===== src/rtl/fifo_drain_control.sv =====
// fifo_drain_control: diagonally skewed read scheduler for array_size lane FIFOs over a KxK window pass.
// Defining DRAIN_STALL_CNT_EN adds the 32-bit stall_count output.
module fifo_drain_control #(
  parameter int array_size    = 9,
  parameter int dim_data_size = 16
) (
  input  logic                     clk,
  input  logic                     reset,
  input  logic                     enable,
  input  logic                     start,
  input  logic [array_size-1:0]    fifo_empty,
  input  logic [dim_data_size-1:0] weight_size,
  input  logic [dim_data_size-1:0] image_height,
  input  logic [dim_data_size-1:0] image_width,
  output logic [array_size-1:0]    read_enable,
  output logic [array_size-1:0]    valid_out,
  output logic                     busy,
  output logic                     completed,
  output logic                     error
`ifdef DRAIN_STALL_CNT_EN
  ,
  output logic [31:0]              stall_count
`endif
);

  typedef enum logic [1:0] {IDLE, LOAD, STREAM, DONE} state_t;

  state_t                   state, state_next;
  logic [dim_data_size-1:0] k_q, h_q, w_q;
  logic [31:0]              active_q, total_q, t_q;
  logic [31:0]              k32, h32, w32, active_calc, total_calc;
  logic                     cfg_bad;
  logic [array_size-1:0]    scheduled;
  logic                     stall, last_step;
  logic                     go_start, do_load, load_err, t_advance, finish;

  assign k32         = 32'(k_q);
  assign h32         = 32'(h_q);
  assign w32         = 32'(w_q);
  assign active_calc = k32 * k32;
  assign total_calc  = (h32 - k32 + 32'd1) * (w32 - k32 + 32'd1);
  assign cfg_bad     = (k32 == 32'd0) || (k32 > h32) || (k32 > w32) ||
                       (active_calc > 32'(array_size));

  // Lane i is live for total consecutive steps starting at step i.
  always_comb begin
    scheduled = '0;
    for (int i = 0; i < array_size; i++) begin
      if ((32'(i) < active_q) && (t_q >= 32'(i)) && ((t_q - 32'(i)) < total_q))
        scheduled[i] = 1'b1;
    end
  end

  assign stall     = (state == STREAM) && |(scheduled & fifo_empty);
  assign last_step = (t_q == active_q + total_q - 32'd2);

  always_ff @(posedge clk or negedge reset) begin
    if (!reset) state <= IDLE;
    else        state <= state_next;
  end

  always_comb begin
    state_next  = state;
    read_enable = '0;
    go_start    = 1'b0;
    do_load     = 1'b0;
    load_err    = 1'b0;
    t_advance   = 1'b0;
    finish      = 1'b0;
    if (enable) begin
      case (state)
        IDLE, DONE: begin
          if (start) begin
            go_start   = 1'b1;
            state_next = LOAD;
          end
        end
        LOAD: begin
          do_load = 1'b1;
          if (cfg_bad) begin
            load_err   = 1'b1;
            state_next = DONE;
          end else begin
            state_next = STREAM;
          end
        end
        STREAM: begin
          if (!stall) begin
            read_enable = scheduled;
            t_advance   = 1'b1;
            if (last_step) begin
              finish     = 1'b1;
              state_next = DONE;
            end
          end
        end
        default: state_next = IDLE;
      endcase
    end
  end

  // Datapath and status flags; everything except valid_out is frozen by the strobes when enable is low.
  always_ff @(posedge clk or negedge reset) begin
    if (!reset) begin
      k_q         <= '0;
      h_q         <= '0;
      w_q         <= '0;
      active_q    <= '0;
      total_q     <= '0;
      t_q         <= '0;
      valid_out   <= '0;
      busy        <= 1'b0;
      completed   <= 1'b0;
      error       <= 1'b0;
`ifdef DRAIN_STALL_CNT_EN
      stall_count <= '0;
`endif
    end else begin
      valid_out <= read_enable;
      if (go_start) begin
        k_q       <= weight_size;
        h_q       <= image_height;
        w_q       <= image_width;
        error     <= 1'b0;
        completed <= 1'b0;
        busy      <= 1'b1;
`ifdef DRAIN_STALL_CNT_EN
        stall_count <= '0;
`endif
      end
      if (do_load) begin
        active_q <= active_calc;
        total_q  <= total_calc;
        t_q      <= '0;
      end
      if (load_err) begin
        error     <= 1'b1;
        completed <= 1'b1;
        busy      <= 1'b0;
      end
      if (t_advance) t_q <= t_q + 32'd1;
      if (finish) begin
        completed <= 1'b1;
        busy      <= 1'b0;
      end
`ifdef DRAIN_STALL_CNT_EN
      if (enable && stall) stall_count <= stall_count + 32'd1;
`endif
    end
  end

endmodule


===== config.mk =====
export PLATFORM = asap7
export DESIGN_NAME = fifo_drain_control
export DESIGN_NICKNAME = d
export VERILOG_FILES = /design/src/rtl/fifo_drain_control.sv
export SDC_FILE = /design/constraint.sdc
export NUM_CORES = 2
export LEC_CHECK = 0
export ABC_CLOCK_PERIOD_IN_PS = 1470
export BUFFER_PORTS_ARGS = -buffer_cell BUFx2_ASAP7_75t_R
export CELL_PAD_IN_SITES_DETAIL_PLACEMENT = 0
export CELL_PAD_IN_SITES_GLOBAL_PLACEMENT = 1
export CORE_MARGIN = 2
export CORE_UTILIZATION = 40
export CORNER = BC
export CTS_BUF_LIST = BUFx4_ASAP7_75t_R BUFx8_ASAP7_75t_R BUFx16f_ASAP7_75t_R
export DETAILED_ROUTE_END_ITERATION = 8
export PLACE_DENSITY = 0.72
export SETUP_SLACK_MARGIN = 2.0
export SYNTH_ARGS = -nofsm -noshare
export SYNTH_HDL_FRONTEND = slang
export SYNTH_SLANG_ARGS = --single-unit

===== constraint.sdc =====
# times in ps, capacitances in fF
create_clock -name clk -period 1470 [get_ports clk]
set_input_delay 147 -clock clk [delete_from_list [all_inputs] [get_ports clk]]
set_output_delay 147 -clock clk [all_outputs]
set_load 1 [all_outputs]

# After elaboration in Yosys (flattened, before gate mapping)
# Cells that the tools add are included.
# totals
ff_bits	158
in_bits	61
out_inout_bits	21
word_cells	134
# op_classes
addsub	15
multipliers	2
n_lt_le_gt_ge	29
n_eq_ne	7
muxes	40
bitwise	1
n_reduce_logical	29
# op_table
operator	count
$lt A32 B32 Y1	9
$ge A32 B3 Y1 const B	4
$lt A3 B32 Y1 const A	4
$sub A32 B3 Y32 const B	4
$sub A32 B2 Y32 const B	3
$ge A32 B2 Y1 const B	2
$lt A1 B32 Y1 const A	2
$lt A2 B32 Y1 const A	2
$mux W32	2
$add A17 B2 Y18 const B	2
$sub A16 B16 Y17	2
$add A32 B1 Y32 const B	1
$add A32 B32 Y32	1
$eq A32 B32 Y1	1
$ge A32 B1 Y1 const B	1
$ge A32 B4 Y1 const B	1
$gt A16 B16 Y1	2
$gt A32 B4 Y1 const B	1
$logic_not A32 Y1	1
$lt A4 B32 Y1 const A	1
$mul A16 B16 Y32	1
$mul A18 B18 Y32	1
$sub A32 B1 Y32 const B	1
$sub A32 B4 Y32 const B	1
16 further kinds	73

# Longest topological paths before layout
# depth
ltp_word	11
depth_mapped	44
depth_no_buf	42

# Worst setup path before layout
# No wires, ideal clock.
# synth_path
path_type	reg-to-reg
startpoint	reg k_q[0]
endpoint	reg total_q[30]
setup_ps	14.8
arrival_time_ps	1057.1
required_time_ps	1455.2
setup_slack_ps	398.1
stages_incl_launch_ff	43
n_path_buf	4
synth_period_minus_slack_ps	1071.9
cell_sequence	DFFASRHQNx1 BUFx2 INVx1 NAND2x1 FAx1 BUFx2 INVx1 AND2x2 AND2x2 AND3x1 AND5x1 AND5x1 XOR2x2 BUFx2 BUFx2 AND2x2 FAx1 INVx1 [7 not listed] AND2x2 AND3x1 AO21x1 OR3x1 OA211x2 OA31x2 AO21x1 OR3x1 OA211x2 MAJx2 MAJx2 MAJx2 OA21x2 MAJx2 MAJx2 OA21x2 XNOR2x2 AO21x1
# synth_via
elab_chain_len	3
word_cells_on_any_way	5
classes_between	4 x add/sub; 1 x mul
# synth_rtl
item	line_no	text
from (decl)	29	logic [dim_data_size-1:0] k_q, h_q, w_q;
from (signal assigned)	121	k_q <= weight_size;
$sub A16 B16 Y17	41	assign total_calc = (h32 - k32 + 32'd1) * (w32 - k32 + 32'd1);
$add A17 B2 Y18	41	
$mul A18 B18 Y32 *	41	
to (signal assigned)	133	total_q <= total_calc;
to (decl)	30	logic [31:0] active_q, total_q, t_q;
# Every way passes the cells marked *; elsewhere a longest branch is shown, timed or not.
# A chain may end at the register's enable or synchronous reset.

# Final worst setup path
# layout_path
startpoint	reg k_q[1]
endpoint	reg total_q[31]
# Same word-level chain as after synthesis.

==> impl_results.md <==
- Result of the run: finished, final reports clean
- Number of warnings issued by yosys: 1
- Floorplan die area: 1800 um2
- Wire length of the first global-routing pass: 22200 um
- Aggregate global-route resource usage: under 10%
- Cell at the root of the clock tree: BUFx8
- Post-layout min period: 1245 ps
- Global-route congestion overflow total: 0
- Clock tree from TritonCTS: built
- Final antenna-violating net count: 0
- Die X-Extent: 42.5 um
- Final-stage net count: 5484
- Setup Skew: 11.8 ps
- CTS-repair resized insts: 0
- Row count: 141
- DRC violations left: 0
- Core Area: 1460 um2
- Initial Utilization: between 40% and 50%
- Clock-pin slew of the registers on the worst-case setup and hold paths: 14 ps
- Largest net degree at the start of global routing: 57
- Die Y-Extent: 42.5 um
- Total number of H-tree levels: 4
- # IOs: a little over 80
- Top Usage Layer GRT: M2
- FMAX: roughly 0.8 GHz
- Number of DRC markers after the initial detailed-route iteration: 1172
- Kind of cell adding the most delay to the critical path: adder cells
- Crit path top cell by count: FAx1
- HPWL after detailed placement: 11500 um
- Biggest fanout along the worst timing path: 28
- Global routing M2 resource utilization: about a quarter
- Slowest cell on the critical path: FAx1
- RSZ-0062 raised after global routing: no
- Number of synthesized register bits: 157
- GR M4 Demand/Resource: 1.89%
- Final weighted congestion of routability-driven global placement: between 0.5 and 0.6
- Signed area change from the synthesized netlist to the final layout: 1.58%
- Unique masters post-synth: 47
- Vias per std cell: ~8
- Share of cells above drive strength 1: 41.6%
- Transition at the pin with the smallest max-transition slack: 278 ps
- Worst-case headroom to the max-slew limit: 13.2%
- Fraction of the yosys area taken by sequential cells: between 10% and 20%
- Vias: 43500
- Fin crit share: 84.7%
- Maximum clock insertion buffer count: 2
- M3 usage in global routing: 19.6%
- Worst setup EP type: register
- Total Neg Setup Slack: 0 ps
- Clock tree sinks: around 160
- Total inserted antenna cells: 0
- Worst min path class: register to register
- Number of slew-limit violations in the final report: 0
- Kind of launch point of the worst setup path: register
- Final-report hold violation count: 0
- Most used DFF post-synth: DFFASRHQNx1
- Final setup violation count: 0
- Total of fill cells in the finished design: 7570
- Cell count after synthesis: between 5000 and 6000
- Setup bufs post-CTS: 0
- Async SR Flop Fraction: 100%
- WL per Instance: ~2.7 um
- Total of hold buffers inserted after clock tree synthesis: 0
- Total CTS buffers: 17
- Summed instance area of the synthesized netlist: 592 um2
- Arrival @ worst endpoint: around 1300 ps
- Maximum Capacitance Violations: 0
- Kind of critical path: register to register
- Largest incremental delay on the critical path: 145 ps
- Via count of the first global-routing pass: 38400
- Total Wirelength: 14800 um
- Avg Synthesized Cell Area: 0.116 um2
- Worst Path Buf+Inv: 4
- Required @ worst endpoint: approximately 1500 ps
- Pre-Repair DR Iteration Count: 6
- Count of input and output buffers: between 80 and 90
- Clock network latency to the later pin of the worst-skew pair: approximately 69 ps
layout make-up:
cell class | count | area [um2] | area share [%]
Clock buffer | 17 | 5.31 | 0.883
Clock inverter | 15 | 2.57 | 0.427
Inverter | 719 | 31.5 | 5.24
Multi-Input combinational cell | 3896 | 477 | 79.3
Sequential cell | 157 | 59.5 | 9.90
Tap cell | 353 | 10.3 | 1.71
Tie cell | 157 | 6.87 | 1.14
Timing Repair Buffer | 109 | 8.37 | 1.39
routing by layer:
| metal | vias to the layer above | wire, um |
|---|---|---|
| M1 | 15600 | - |
| M2 | 25500 | 6050 |
| M3 | 2351 | 7250 |
| M4 | 93 | 1330 |
| M5 | 2 | 158 |
| M6 | 0 | 1 |
| M7 | - | 0 |
metrics by stage:
stage | setup slack [ps] | util (%) | hold slack [ps] | area, um2 | std cells
after global placement | 240 | 40.6 | 44.3 | 593 | 5391
after global routing | 175 | 41.1 | 47.2 | 601 | 5423
after floorplan | 398 | - | 42.0 | 598 | 5255
final | 225 | 41.1 | 45.2 | 601 | 5423
after detailed placement | 229 | 40.6 | 44.7 | 593 | 5391
after CTS | 223 | 41.1 | 45.0 | 601 | 5423
logic make-up (layout without fill, tap and decap cells):
logic type / Yosys count / count (layout) / synth area share, %
fa+ha+maj: 545 / 545 / 16.6
xor+xnor: 756 / 756 / 20.5
flops: 157 / 157 / 10.1
buf+inv: 1045 / 860 / 9.38
other cells: 1 / 157 / 0.00739
simple gates: 1592 / 1592 / 24.1
compound gates: 1003 / 1003 / 19.3
state kept, by name, summed over array words and instances, names as in the netlist, 2 cells and up:
signal / cells
active_q: 31
h_q: 16
w_q: 16
t_q: 32
state: 2
valid_out: 9
k_q: 16
total_q: 32
cell usage after synthesis, types with 103 or more instances:
library cell	n	share of area, %
MAJx2	179	4.0
XNOR2x2	554	15
AO21x1	340	5.0
INVx1	716	5.3
AND2x2	537	7.9
XOR2x2	200	5.4
OR2x2	115	1.7
AND3x1	209	3.1
NAND2x1	242	3.6
OA211x2	141	2.8
OR3x1	103	1.5
DFFASRHQNx1	157	10
OA21x2	150	2.6
BUFx2	318	3.9
FAx1	366	13
NOR2x1	259	3.8
final timing paths:
path                         from           to  slack [ps]  cells past startpoint
max                        k_q[1]  total_q[31]         225                     36
min                          busy         busy          45                      1
max reg2reg                k_q[1]  total_q[31]         225                     36
min reg2reg                  busy         busy          45                      1
max in group asynchronous   reset      k_q[13]        1270                      2
min in group asynchronous   reset        error          94                      1
cell usage in the layout (no fill, tap or decap), drive strengths merged, types with 179 or more instances in the layout:
| cell | synthesis | routed |
|---|---|---|
| FA | 366 | 366 |
| XNOR2 | 556 | 556 |
| AND3 | 209 | 209 |
| MAJ | 179 | 179 |
| NAND2 | 242 | 242 |
| INV | 719 | 729 |
| AO21 | 342 | 342 |
| XOR2 | 200 | 200 |
| AND2 | 537 | 537 |
| NOR2 | 260 | 260 |
worst reg2reg max path: cells and delay by family, from the launching register on:
kind / cells / stage delay, ps
xor+xnor: 3 / 91
buf+inv: 4 / 111
simple gates: 9 / 228
fa+ha+maj: 10 / 517
flops: 1 / 39
compound gates: 10 / 241
Power is left out: the tool's default activity adds up to more than one toggle a clock period on the data nets, which glitch-free logic cannot reach.
